### src/rtl/bram_dual_port_ext_if.sv
`default_nettype none
// ============================================================================
// Module   : bram_dual_port_ext_if
// Purpose  : Per-port access bundle for bram_dual_port_ext (request + response)
// Revision : 1.0 - initial release
// ============================================================================
interface bram_dual_port_ext_if #(
    parameter int ADDR_WIDTH = 3,
    parameter int DATA_WIDTH = 8,
    parameter int BYTE_WIDTH = 8
);
    localparam int NB = DATA_WIDTH / BYTE_WIDTH;

    logic                  en;
    logic [NB-1:0]         we;
    logic [ADDR_WIDTH-1:0] addr;
    logic [DATA_WIDTH-1:0] din;
    logic [DATA_WIDTH-1:0] dout;
    logic                  valid;

    modport master (output en, we, addr, din, input dout, valid);
    modport slave  (input en, we, addr, din, output dout, valid);
endinterface
`default_nettype wire

### src/rtl/bram_dual_port_ext.sv
`default_nettype none
// ============================================================================
// Module   : bram_dual_port_ext
// Purpose  : True dual-port byte-enabled BRAM with collision strobe; define
//            BRAM_INIT_CLEAR_EN to zero the array after every reset.
// Revision : 1.0 - initial release
// ============================================================================
module bram_dual_port_ext #(
    parameter int ADDR_WIDTH = 3,
    parameter int DATA_WIDTH = 8,
    parameter int BYTE_WIDTH = 8,
    parameter int RDW_MODE   = 0,
    parameter int OUT_REG    = 0
) (
    input  wire                       clk,
    input  wire                       reset_n,
    bram_dual_port_ext_if.slave       port_a,
    bram_dual_port_ext_if.slave       port_b,
    output logic                      init_busy,
    output logic                      collision
);
    localparam int NB    = DATA_WIDTH / BYTE_WIDTH;
    localparam int DEPTH = 1 << ADDR_WIDTH;

    logic [DATA_WIDTH-1:0] mem [DEPTH];

    logic                  acc_a;
    logic                  acc_b;
    logic                  clear_we;
    logic [ADDR_WIDTH-1:0] clear_addr;
    logic [DATA_WIDTH-1:0] rd_word_a;
    logic [DATA_WIDTH-1:0] rd_word_b;
    logic [DATA_WIDTH-1:0] rd_a;
    logic [DATA_WIDTH-1:0] rd_b;
    logic                  rv_a;
    logic                  rv_b;

`ifdef BRAM_INIT_CLEAR_EN
    typedef enum logic [0:0] {
        INIT = 1'b0,
        RUN  = 1'b1
    } clr_state_t;

    clr_state_t          state;
    clr_state_t          state_nxt;
    logic [ADDR_WIDTH:0] clr_cnt;
    logic [ADDR_WIDTH:0] clr_cnt_nxt;

    always_ff @(posedge clk or negedge reset_n) begin
        if (!reset_n) begin
            state   <= INIT;
            clr_cnt <= '0;
        end else begin
            state   <= state_nxt;
            clr_cnt <= clr_cnt_nxt;
        end
    end

    always_comb begin
        state_nxt   = state;
        clr_cnt_nxt = clr_cnt;
        init_busy   = 1'b0;
        case (state)
            INIT: begin
                init_busy   = 1'b1;
                clr_cnt_nxt = clr_cnt + (ADDR_WIDTH+1)'(1);
                if (clr_cnt == (ADDR_WIDTH+1)'(DEPTH - 1)) begin
                    state_nxt = RUN;
                end
            end
            RUN:     state_nxt = RUN;
            default: state_nxt = INIT;
        endcase
    end

    assign clear_we   = init_busy;
    assign clear_addr = clr_cnt[ADDR_WIDTH-1:0];
`else
    assign init_busy  = 1'b0;
    assign clear_we   = 1'b0;
    assign clear_addr = '0;
`endif

    assign acc_a = port_a.en & ~init_busy;
    assign acc_b = port_b.en & ~init_busy;

    // Port B is written first so that port A overrides it on shared lanes.
    always_ff @(posedge clk) begin
        if (clear_we) begin
            mem[clear_addr] <= '0;
        end else begin
            for (int i = 0; i < NB; i++) begin
                if (acc_b && port_b.we[i]) begin
                    mem[port_b.addr][i*BYTE_WIDTH +: BYTE_WIDTH] <= port_b.din[i*BYTE_WIDTH +: BYTE_WIDTH];
                end
            end
            for (int i = 0; i < NB; i++) begin
                if (acc_a && port_a.we[i]) begin
                    mem[port_a.addr][i*BYTE_WIDTH +: BYTE_WIDTH] <= port_a.din[i*BYTE_WIDTH +: BYTE_WIDTH];
                end
            end
        end
    end

    // Write-first only folds in the port's own lanes; cross-port reads stay old.
    always_comb begin
        rd_word_a = mem[port_a.addr];
        rd_word_b = mem[port_b.addr];
        if (RDW_MODE != 0) begin
            for (int i = 0; i < NB; i++) begin
                if (port_a.we[i]) begin
                    rd_word_a[i*BYTE_WIDTH +: BYTE_WIDTH] = port_a.din[i*BYTE_WIDTH +: BYTE_WIDTH];
                end
                if (port_b.we[i]) begin
                    rd_word_b[i*BYTE_WIDTH +: BYTE_WIDTH] = port_b.din[i*BYTE_WIDTH +: BYTE_WIDTH];
                end
            end
        end
    end

    always_ff @(posedge clk or negedge reset_n) begin
        if (!reset_n) begin
            rd_a      <= '0;
            rd_b      <= '0;
            rv_a      <= 1'b0;
            rv_b      <= 1'b0;
            collision <= 1'b0;
        end else begin
            rv_a      <= acc_a;
            rv_b      <= acc_b;
            if (acc_a) rd_a <= rd_word_a;
            if (acc_b) rd_b <= rd_word_b;
            collision <= acc_a & acc_b & (port_a.addr == port_b.addr)
                         & ((|port_a.we) | (|port_b.we));
        end
    end

    generate
        if (OUT_REG != 0) begin : g_out_reg
            logic [DATA_WIDTH-1:0] dout_a_q;
            logic [DATA_WIDTH-1:0] dout_b_q;
            logic                  valid_a_q;
            logic                  valid_b_q;

            always_ff @(posedge clk or negedge reset_n) begin
                if (!reset_n) begin
                    dout_a_q  <= '0;
                    dout_b_q  <= '0;
                    valid_a_q <= 1'b0;
                    valid_b_q <= 1'b0;
                end else begin
                    valid_a_q <= rv_a;
                    valid_b_q <= rv_b;
                    if (rv_a) dout_a_q <= rd_a;
                    if (rv_b) dout_b_q <= rd_b;
                end
            end

            assign port_a.dout  = dout_a_q;
            assign port_b.dout  = dout_b_q;
            assign port_a.valid = valid_a_q;
            assign port_b.valid = valid_b_q;
        end else begin : g_no_out_reg
            assign port_a.dout  = rd_a;
            assign port_b.dout  = rd_b;
            assign port_a.valid = rv_a;
            assign port_b.valid = rv_b;
        end
    endgenerate
endmodule
`default_nettype wire

### src/flat_wrapper.sv
// flat-port wrapper written by rule: the top's interface ports become plain ports
module bram_dual_port_ext_flat 
#(
    parameter int ADDR_WIDTH = 3,
    parameter int DATA_WIDTH = 8,
    parameter int BYTE_WIDTH = 8,
    parameter int RDW_MODE   = 0,
    parameter int OUT_REG    = 0
)
  (clk, reset_n, init_busy, collision, port_a_en, port_a_we, port_a_addr, port_a_din, port_a_dout, port_a_valid, port_b_en, port_b_we, port_b_addr, port_b_din, port_b_dout, port_b_valid);
  bram_dual_port_ext_if #(.ADDR_WIDTH(ADDR_WIDTH), .DATA_WIDTH(DATA_WIDTH), .BYTE_WIDTH(BYTE_WIDTH)) port_a_i ();
  bram_dual_port_ext_if #(.ADDR_WIDTH(ADDR_WIDTH), .DATA_WIDTH(DATA_WIDTH), .BYTE_WIDTH(BYTE_WIDTH)) port_b_i ();
  input  wire clk;
  input  wire reset_n;
  output logic init_busy;
  output logic collision;
  input wire logic [$bits(port_a_i.en)-1:0] port_a_en;
  input wire logic [$bits(port_a_i.we)-1:0] port_a_we;
  input wire logic [$bits(port_a_i.addr)-1:0] port_a_addr;
  input wire logic [$bits(port_a_i.din)-1:0] port_a_din;
  output wire logic [$bits(port_a_i.dout)-1:0] port_a_dout;
  output wire logic [$bits(port_a_i.valid)-1:0] port_a_valid;
  input wire logic [$bits(port_b_i.en)-1:0] port_b_en;
  input wire logic [$bits(port_b_i.we)-1:0] port_b_we;
  input wire logic [$bits(port_b_i.addr)-1:0] port_b_addr;
  input wire logic [$bits(port_b_i.din)-1:0] port_b_din;
  output wire logic [$bits(port_b_i.dout)-1:0] port_b_dout;
  output wire logic [$bits(port_b_i.valid)-1:0] port_b_valid;
  assign port_a_i.en = port_a_en;
  assign port_a_i.we = port_a_we;
  assign port_a_i.addr = port_a_addr;
  assign port_a_i.din = port_a_din;
  assign port_a_dout = port_a_i.dout;
  assign port_a_valid = port_a_i.valid;
  assign port_b_i.en = port_b_en;
  assign port_b_i.we = port_b_we;
  assign port_b_i.addr = port_b_addr;
  assign port_b_i.din = port_b_din;
  assign port_b_dout = port_b_i.dout;
  assign port_b_valid = port_b_i.valid;
  bram_dual_port_ext #(.ADDR_WIDTH(ADDR_WIDTH), .DATA_WIDTH(DATA_WIDTH), .BYTE_WIDTH(BYTE_WIDTH), .RDW_MODE(RDW_MODE), .OUT_REG(OUT_REG)) u_core (.clk(clk), .reset_n(reset_n), .port_a(port_a_i), .port_b(port_b_i), .init_busy(init_busy), .collision(collision));
endmodule
### config.mk
export PLATFORM = ihp-sg13g2
export DESIGN_NAME = bram_dual_port_ext_flat
export DESIGN_NICKNAME = d
export VERILOG_FILES = /design/src/rtl/bram_dual_port_ext_if.sv /design/src/rtl/bram_dual_port_ext.sv /design/src/flat_wrapper.sv
export SDC_FILE = /design/constraint.sdc
export NUM_CORES = 1
export LEC_CHECK = 0
export BUFFER_PORTS_ARGS = -buffer_cell sg13g2_buf_4
export CAP_MARGIN = 20
export CORE_MARGIN = 20
export CORE_UTILIZATION = 30
export CTS_CLUSTER_DIAMETER = 150
export DETAILED_ROUTE_END_ITERATION = 10
export PLACE_DENSITY_LB_ADDON = 0.2
export SETUP_SLACK_MARGIN = 0.1
export SLEW_MARGIN = 20
export SYNTH_ARGS = -nofsm -noshare
export SYNTH_HDL_FRONTEND = slang
export SYNTH_SLANG_ARGS = --single-unit
### constraint.sdc
create_clock -name clk -period 1.2 [get_ports clk]
set_input_delay 0.06 -clock clk [delete_from_list [all_inputs] [get_ports clk]]
set_output_delay 0.06 -clock clk [all_outputs]
set_load 0.01 [all_outputs]
==> results.sh, run 1 <==
export IMPL_status="finished, violations left"
export IMPL_violations="fanout limit"
export IMPL_combPwrFrac_pct=18.2
export IMPL_period_needed_ps=1020
export IMPL_rr_worst_depth=4
export IMPL_viasPerCell=6.14
export IMPL_dieWidth_um=217
export IMPL_final_setup_tns_ps=0
export IMPL_dp_slack_ps=-149
export IMPL_row_count=46
export IMPL_netlist_area_um2=9390
export IMPL_drt_wl_total_mm=22.1
export IMPL_wl_per_cell_um=36.9
export IMPL_synthCells=439
export IMPL_core_area_um2=30700
export IMPL_die_y_um=217
export IMPL_ios=48
export IMPL_yosysWarnings=1
export IMPL_fin_crit_sh_pct=85.0
export IMPL_metal2Wirelength_mm=11.0
export IMPL_ys_seq_elements=83
export IMPL_peakVddDrop_v=0.00661
export IMPL_critPathLaunchType="input port"
export IMPL_internal_power_mw=7.81
export IMPL_p_per_area_nw_per_um2=850
export IMPL_hold_class="input port to register"
export IMPL_drtAntennaViolNets=0
export IMPL_place_congestion=0.526
export IMPL_r2r_slack_ps=290
export IMPL_synth_flop_cell="dfrbpq_1"
export IMPL_drive_above_1_share_pct=15.0
export IMPL_initialDrtViolationCount=159
export IMPL_synth_distinct_cells=30
export IMPL_clkTransAtPathRegs_ps=30
export IMPL_leakagePower_nw=1280
export IMPL_synth_top_area_cell="dfrbpq_1"
export IMPL_cp_required_ps=1380
export IMPL_avgSynthCellArea_um2=21.4
export IMPL_min_path_cells=3
export IMPL_die_area_um2=47100
export IMPL_grt_max_degree=17
export IMPL_rr_endpoint="u_core.port_b.dout[0]$_DFFE_PN0P_"
export IMPL_grtUsageTotal_pct=6.36
export IMPL_synth_top_area_share_pct=43.3
export IMPL_post_cts_setup_buffer_count=0
export IMPL_slew_violations=0
export IMPL_insertion_delay_ps=300
export IMPL_start_util_pct=30.6
export IMPL_dr_total_vias=3676
export IMPL_setup_slack_ps=180
export IMPL_dr_wl_metal3_mm=10.7
export IMPL_clock_fmax_ghz=0.980
export IMPL_worstMarginPinSlew_ps=335
export IMPL_drcViolationCount=0
export IMPL_r2r_start="u_core.mem[5][0]$_DFFE_PP_"
export IMPL_cts_tree="done"
export IMPL_skew_ps=1.95
export IMPL_hold_viol=0
export IMPL_cts_sinks=83
export IMPL_critPathArrivalTime_ps=1200
export IMPL_drv_fanout=1
export IMPL_syn2layout_area_growth_pct=22.2
export IMPL_yosysSeqAreaShare_pct=43.3
export IMPL_yosys_top_cells_area="dfrbpq_1, mux2_1, mux4_1"
export IMPL_layout_common_cells="mux2_1, dfrbpq_1, tiehi, buf_4, buf_1"
export IMPL_hp_start="port_a_addr[1]"
export IMPL_maxCapViolCount=0
export IMPL_holdPathEnd="u_core.collision$_DFF_PN0_"
export IMPL_setup_viol=0
export IMPL_grt_pass1_wl_mm=32.3
export IMPL_cts_buffers_inserted=17
export IMPL_critPathKind="input port to register"
export IMPL_cts_buffer_depth=2
export IMPL_root_buffer="buf_8"
export IMPL_clockPowerShare_pct=30.6
export IMPL_htree_levels=4
export IMPL_overflow=0
export IMPL_nets=616
export IMPL_switchingPower_mw=1.95
export IMPL_cp_end_kind="register"
export IMPL_top_layer_used="Metal4"
export IMPL_hpwl_mm=16.8
export IMPL_first_global_vias=4059
export IMPL_antenna_found_initial=0
export IMPL_p_seq_share_pct=51.2
export IMPL_final_common_cell="mux2_1"
export IMPL_p_sw_share_pct=20.0
export IMPL_max_slew_margin_rel_pct=86.6
export IMPL_n_antenna_cell=0
export IMPL_firstDrtPassIters=4
export IMPL_rsz0062_at_grt="false"
export IMPL_wl_metal4_um=401
export IMPL_portBuffers=46
export IMPL_cp_max_fo=8
export IMPL_taps=0
-- power groups by stage --
stage / combinational [mW] / clock (mW) / sequential [mW]
CTS: 1.79 / 3.05 / 5.01
floorplan: 1.27 / 0 / 4.90
detailed placement: 1.75 / 0 / 5.04
global route: 1.94 / 3.15 / 5.07
global placement: 1.74 / 0 / 5.03
finish: 1.78 / 2.99 / 5.00
-- worst max-delay path: stages --
cell and delay (ps):
buf_4 100, nand3_1 220, nor2_1 340, buf_1 270, mux2_1 210
-- synthesized netlist by cell type (2+ instances only) --
library cell and instances:
or2_1 2, inv_1 7, a21o_1 3, nand3_1 3, buf_1 21, nand2b_1 6
dfrbpq_1 83, nor2b_2 3, nor2b_1 10, nand2_1 6, xor2_1 2, nor3_1 3
mux2_1 177, buf_2 12, a21oi_1 10, nor3_2 2, buf_8 4, buf_4 16
mux4_1 11, and2_1 5, a221oi_1 11, nor2_1 20, o21ai_1 6, a22oi_1 8
nand3b_1 3
-- through the flow --
step	cells	cell area [µm²]	total power [mW]	util, %	hold WS, ps
floorplan	502	9850	6.17	-	92.2
global placement	558	10500	6.77	34.1	265
detailed placement	558	10500	6.79	34.1	266
CTS	599	11500	9.85	37.4	18.1
global route	599	11500	10.2	37.4	24.6
finish	599	11500	9.76	37.4	32.1
-- worst max path at each step --
stage,start,to,slack (ps)
after floorplan,port_b_addr[0],u_core.mem[4][0]$_DFFE_PP_,310
after global placement,port_a_addr[1],u_core.mem[7][3]$_DFFE_PP_,-150
after detailed placement,port_a_addr[1],u_core.mem[7][3]$_DFFE_PP_,-150
after CTS,port_a_addr[1],u_core.mem[7][3]$_DFFE_PP_,170
after global routing,port_a_addr[1],u_core.mem[7][3]$_DFFE_PP_,120
final,port_a_addr[1],u_core.mem[7][3]$_DFFE_PP_,180
-- state kept, by name, summed over array words and instances (netlist names) --
register / count
u_core.port_a.valid: 1
u_core.port_b.dout: 8
u_core.mem: 64
u_core.port_a.dout: 8
u_core.collision: 1
u_core.port_b.valid: 1
-- layout make-up --
type	count	area, µm²
timing repair buffer	120	1400
fill	1919	19200
multi-input combinational	294	4690
tie	65	472
sequential	83	4070
inverter	7	38.1
clock buffer	17	749
clock inverter	13	70.8
-- logic make-up (layout without fill, tap and decap cells) --
| logic type | Yosys count | after routing | synth area share (%) |
|---|---|---|---|
| mux | 188 | 188 | 38.7 |
| flops | 83 | 83 | 43.3 |
| simple gates | 65 | 65 | 6.20 |
| buf+inv | 60 | 157 | 6.66 |
| compound gates | 38 | 38 | 4.57 |
| xor+xnor | 3 | 3 | 0.464 |
| other cells | 2 | 65 | 0.155 |
-- timing repair --
item | 4_1_cts | 5_1_grt
endpoints found under the hold margin | 70 | 0
resized for setup | 0 | 0
hold buffers | 11 | 0
setup endpoints to repair | 0 | 0
-- metal layers --
| metal | GRT usage (%) | vias up |
|---|---|---|
| Metal4 | 0 | 0 |
| Metal3 | 11.0 | 33 |
| Metal2 | 14.8 | 1740 |
| Metal5 | 0 | - |
| Metal1 | - | 1903 |
Note: power is estimated with default switching activity, not from simulation.
==> inputs of run 2 (changes only) <==
Settings changed: CORE_UTILIZATION 30 to 25.
==> results.sh, run 2 (synthesized netlist as in run 1, its figures left out) <==
export IMPL_critPathArrivalTime_ps=1100
export IMPL_antenna_found_initial=0
export IMPL_grtUsageTotal_pct=5.48
export IMPL_setup_viol=0
export IMPL_cts_buffer_depth=2
export IMPL_die_area_um2=54700
export IMPL_grt_max_degree=17
export IMPL_max_slew_margin_rel_pct=88.2
export IMPL_p_per_area_nw_per_um2=856
export IMPL_clock_fmax_ghz=1.08
export IMPL_hold_viol=0
export IMPL_drive_above_1_share_pct=14.7
export IMPL_initialDrtViolationCount=145
export IMPL_critPathKind="input port to register"
export IMPL_nets=616
export IMPL_hold_class="input port to register"
export IMPL_rr_worst_depth=4
export IMPL_cts_tree="done"
export IMPL_dp_slack_ps=-3.07
export IMPL_final_common_cell="mux2_1"
export IMPL_portBuffers=46
export IMPL_start_util_pct=25.7
export IMPL_largest_reg_flops=64
export IMPL_root_buffer="buf_8"
export IMPL_cp_required_ps=1380
export IMPL_status="finished, violations left"
export IMPL_dr_total_vias=3705
export IMPL_rsz0062_at_grt="false"
export IMPL_n_antenna_cell=0
export IMPL_grt_pass1_wl_mm=32.4
export IMPL_layout_common_cells="mux2_1, dfrbpq_1, tiehi, buf_4, buf_1"
export IMPL_taps=0
export IMPL_slew_violations=0
export IMPL_post_cts_setup_buffer_count=0
export IMPL_fin_crit_sh_pct=76.9
export IMPL_row_count=50
export IMPL_drv_fanout=1
export IMPL_syn2layout_area_growth_pct=21.8
export IMPL_die_y_um=234
export IMPL_final_cells=599
export IMPL_violations="fanout limit"
export IMPL_cts_buffers_inserted=17
export IMPL_core_area_um2=36600
export IMPL_p_total_mw=9.79
export IMPL_setup_slack_ps=277
export IMPL_skew_ps=11.8
export IMPL_wl_per_cell_um=36.7
export IMPL_clkTransAtPathRegs_ps=30
export IMPL_final_setup_tns_ps=0
export IMPL_viasPerCell=6.19
export IMPL_cp_max_fo=6
export IMPL_first_global_vias=4145
export IMPL_overflow=0
export IMPL_leakagePower_nw=1640
export IMPL_insertion_delay_ps=310
export IMPL_dp_cells=558
export IMPL_place_congestion=0.494
export IMPL_dieWidth_um=234
export IMPL_cts_resized_gates=0
export IMPL_firstDrtPassIters=4
export IMPL_hpwl_mm=17.1
export IMPL_drtAntennaViolNets=0
export IMPL_peakVddDrop_v=0.0134
export IMPL_cts_sinks=83
export IMPL_maxCapViolCount=0
export IMPL_period_needed_ps=923
export IMPL_ios=48
export IMPL_drcViolationCount=0
export IMPL_worstMarginPinSlew_ps=296
export IMPL_largest_register="u_core.mem"
export IMPL_cp_end_kind="register"
export IMPL_drt_wl_total_mm=22.0
export IMPL_htree_levels=4
export IMPL_critPathLaunchType="input port"
export IMPL_min_path_cells=4
[run 2: changes by cell type in the layout (fill, tap and decap cells not counted)]
cell   change
buf_1      +2
buf_4      -1
buf_2      +1
buf_8      -2
[run 2: timing repair]
action	4_1_cts	5_1_grt
endpoints found under the setup margin	0	0
hold buffers	10	1
hold endpoints to repair	67	1
[run 2: path summary, 6_finish.rpt]
check | start | endpoint | slack [ps]
setup / recovery | port_b_addr[0] | u_core.mem[4][4]$_DFFE_PP_ | 280
hold / removal | port_a_we | u_core.collision$_DFF_PN0_ | 50
setup reg to reg | u_core.mem[7][4]$_DFFE_PP_ | u_core.port_b.dout[4]$_DFFE_PN0P_ | 320
hold reg to reg | u_core.port_b.dout[3]$_DFFE_PN0P_ | u_core.port_b.dout[3]$_DFFE_PN0P_ | 300
max in group asynchronous | reset_n | u_core.port_a.dout[6]$_DFFE_PN0P_ | 540
min in group asynchronous | reset_n | u_core.collision$_DFF_PN0_ | 350
[run 2: per-layer routing]
| layer | track usage (%) | vias up | wire [µm] |
|---|---|---|---|
| Metal1 | - | 1902 | - |
| Metal5 | 0 | - | 0 |
| Metal4 | 0 | 0 | 501 |
| Metal2 | 12.2 | 1754 | 10500 |
| Metal3 | 9.92 | 49 | 11000 |
[run 2: power by group]
part / internal, mW / switching (mW) / total [mW]
clock network: 2.03 / 0.977 / 3.01
logic: 1.15 / 0.610 / 1.76
registers: 4.63 / 0.392 / 5.03
[run 2: through the flow]
| stage | hold slack, ps | cell area [µm²] | utilization [%] |
|---|---|---|---|
| floorplan | 92.2 | 9850 | - |
| global placement | 257 | 10400 | 28.6 |
| detailed placement | 259 | 10400 | 28.6 |
| CTS | 20.5 | 11400 | 31.3 |
| global route | 19.4 | 11400 | 31.3 |
| finish | 51.9 | 11400 | 31.3 |
[run 2: worst max-delay path, stage by stage]
cell      delay [ps]
buf_4             80
nand3b_1         210
nor2_1           230
buf_2            210
mux2_1           180
mux2_1           120
[run 2: cell type report]
cell class,instances,area [µm²]
Sequential cell,83,4070
Multi-Input combinational cell,294,4690
Clock inverter,13,70.8
Tie cell,65,472
Timing Repair Buffer,120,1360
Clock buffer,17,749
Inverter,7,38.1
Fill cell,2398,25100
==> inputs of run 3 (changes only) <==
Settings changed: ABC_AREA from default to 1.
Clock period 1.2 ns to 0.9 ns, I/O delays scaled along.
==> results.sh, run 3 <==
export IMPL_status="finished, violations left"
export IMPL_violations="fanout limit"
export IMPL_grt_max_degree=17
export IMPL_grtUsageTotal_pct=6.89
export IMPL_synthCells=748
export IMPL_drt_wl_total_mm=29.2
export IMPL_critPathLaunchType="register"
export IMPL_clkTransAtPathRegs_ps=30
export IMPL_core_area_um2=38000
export IMPL_period_needed_ps=796
export IMPL_insertion_delay_ps=310
export IMPL_die_y_um=238
export IMPL_overflow=0
export IMPL_nets=1005
export IMPL_path_cells="inv_4 -> o21ai_1 -> nand2_1 -> nand3_1 -> nor2b_1 -> a21oi_1"
export IMPL_netlist_area_um2=9760
export IMPL_n_antenna_cell=0
export IMPL_syn2layout_area_growth_pct=31.9
export IMPL_row_count=51
export IMPL_root_buffer="buf_8"
export IMPL_dp_slack_ps=-143
export IMPL_grt_pass1_wl_mm=42.4
export IMPL_first_global_vias=5640
export IMPL_cts_sinks=83
export IMPL_firstDrtPassIters=4
export IMPL_wl_per_cell_um=29.5
export IMPL_hold_viol=0
export IMPL_p_per_area_nw_per_um2=970
export IMPL_cts_tree="done"
export IMPL_setup_viol=0
export IMPL_dp_cells=933
export IMPL_portBuffers=46
export IMPL_drtAntennaViolNets=0
export IMPL_critPathArrivalTime_ps=980
export IMPL_dr_total_vias=5486
export IMPL_slew_violations=0
export IMPL_worstMarginPinSlew_ps=298
export IMPL_maxCapViolCount=0
export IMPL_cts_buffer_depth=2
export IMPL_ys_seq_elements=83
export IMPL_ios=48
export IMPL_drcViolationCount=0
export IMPL_layout_common_cells="nand2_1, o21ai_1, buf_4, buf_1, dfrbpq_1"
export IMPL_place_area_um2=11500
export IMPL_skew_ps=8.40
export IMPL_hold_class="input port to register"
export IMPL_yosysWarnings=1
export IMPL_ys_top_cells_by_count="nand2_1, o21ai_1, dfrbpq_1, nor2_1, nand3_1"
export IMPL_drv_fanout=1
export IMPL_yosysSeqAreaShare_pct=41.7
export IMPL_fin_crit_sh_pct=88.4
export IMPL_synth_distinct_cells=31
export IMPL_cp_end_kind="register"
export IMPL_rr_worst_depth=6
export IMPL_dieWidth_um=238
export IMPL_yosys_top_cells_area="dfrbpq_1, nand2_1, o21ai_1"
export IMPL_design_area_um2=12900
export IMPL_viasPerCell=5.55
export IMPL_crit_slowest_cell="dfrbpq_2"
export IMPL_leakagePower_nw=1630
export IMPL_cp_max_fo=2
export IMPL_critPathKind="register to register"
export IMPL_place_congestion=0.513
export IMPL_synth_most_common_cell="nand2_1"
export IMPL_die_area_um2=56500
export IMPL_rsz0062_at_grt="true"
export IMPL_setup_slack_ps=104
export IMPL_holdWs_ps=57.9
export IMPL_final_cells=988
export IMPL_antenna_found_initial=0
export IMPL_largest_register="u_core.mem"
export IMPL_cts_buffers_inserted=17
export IMPL_htree_levels=4
export IMPL_peakVddDrop_v=0.0246
export IMPL_synth_top_area_share_pct=41.7
export IMPL_synth_top_area_cell="dfrbpq_1"
export IMPL_avgSynthCellArea_um2=13.1
export IMPL_taps=0
export IMPL_min_path_cells=4
export IMPL_clock_fmax_ghz=1.26
export IMPL_final_common_cell="nand2_1"
export IMPL_max_slew_margin_rel_pct=88.1
export IMPL_drive_above_1_share_pct=20.7
export IMPL_largest_reg_flops=64
export IMPL_start_util_pct=25.7
export IMPL_cpPeakStageDelay_ps=190
export IMPL_synth_flop_cell="dfrbpq_1"
export IMPL_hpwl_mm=23.5
export IMPL_cp_required_ps=1090
export IMPL_initialDrtViolationCount=223
[run 3: cell types whose count changed after synthesis, sizes merged, moves of 5 or more]
cell    before  now
and2         5    0
nand2        6  240
a221oi      11    0
nor2        20   68
nand3b       3    9
nand3        3   45
mux2       177    0
mux4        11    0
buf         53   39
inv          7   62
a21oi       10   29
o21ai        6  117
nand2b       6   14
[run 3: logic make-up after synthesis]
group	Yosys count	share of synthesized area, %
DFF	83	41.7
and+or+nand+nor	405	33.3
other	2	0.149
AOI/OAI and AO/OA	156	14.8
buffers and inverters	101	9.94
xor gates and xnor gates	1	0.149
[run 3: cell type report]
class / count / area (µm²)
fillers: 2631 / 25200
tie cells: 65 / 472
clock buffers: 17 / 749
inverters: 62 / 446
clock inverters: 13 / 70.8
multi-input cells: 562 / 4780
repair buffers: 186 / 2260
flip-flops and latches: 83 / 4100
[run 3: worst max-delay path: cells and delay by family (launching register included)]
kind            cells  cell delay, ps
flops               1             190
simple gates        3             220
compound gates      2             240
buf+inv             1              30
[run 3: power breakdown]
| part | internal (mW) | switching, mW |
|---|---|---|
| combinational | 0.885 | 1.05 |
| clock | 2.71 | 1.29 |
| sequential | 6.04 | 0.506 |
| total | 9.63 | 2.85 |
[run 3: path summary, 6_finish.rpt]
check | from | end | slack [ps]
worst max-delay path | u_core.mem[2][1]$_DFFE_PP_ | u_core.port_a.dout[1]$_DFFE_PN0P_ | 100
worst min-delay path | port_b_en | u_core.collision$_DFF_PN0_ | 60
worst min register to register | u_core.mem[0][3]$_DFFE_PP_ | u_core.mem[0][3]$_DFFE_PP_ | 290
worst max register to register | u_core.mem[2][1]$_DFFE_PP_ | u_core.port_a.dout[1]$_DFFE_PN0P_ | 100
max in group asynchronous | reset_n | u_core.port_b.dout[5]$_DFFE_PN0P_ | 310
min in group asynchronous | reset_n | u_core.collision$_DFF_PN0_ | 310
[run 3: stage by stage]
| step | TNS (ps) | utilization, % | power [mW] |
|---|---|---|---|
| after floorplan | 0 | - | 7.34 |
| after global placement | -1490 | 30.3 | 8.38 |
| after detailed placement | -1750 | 30.3 | 8.37 |
| after CTS | 0 | 33.4 | 12.5 |
| after global routing | 0 | 33.8 | 13.0 |
| final | 0 | 33.8 | 12.5 |
[run 3: layer usage]
layer   track usage [%]  wire length [µm]  vias up
Metal1                -                 -     2899
Metal2             15.0             13300     2503
Metal3             12.7             14900       84
Metal4                0              1020        0
Metal5                0                 0        -
[run 3: repair_timing]
item                                   CTS  global route
setup buffers                            0             4
setup endpoints to repair                6            14
pin swaps                                2            17
hold buffers                            20             1
resized for setup                        7            42
endpoints found under the hold margin   22             1
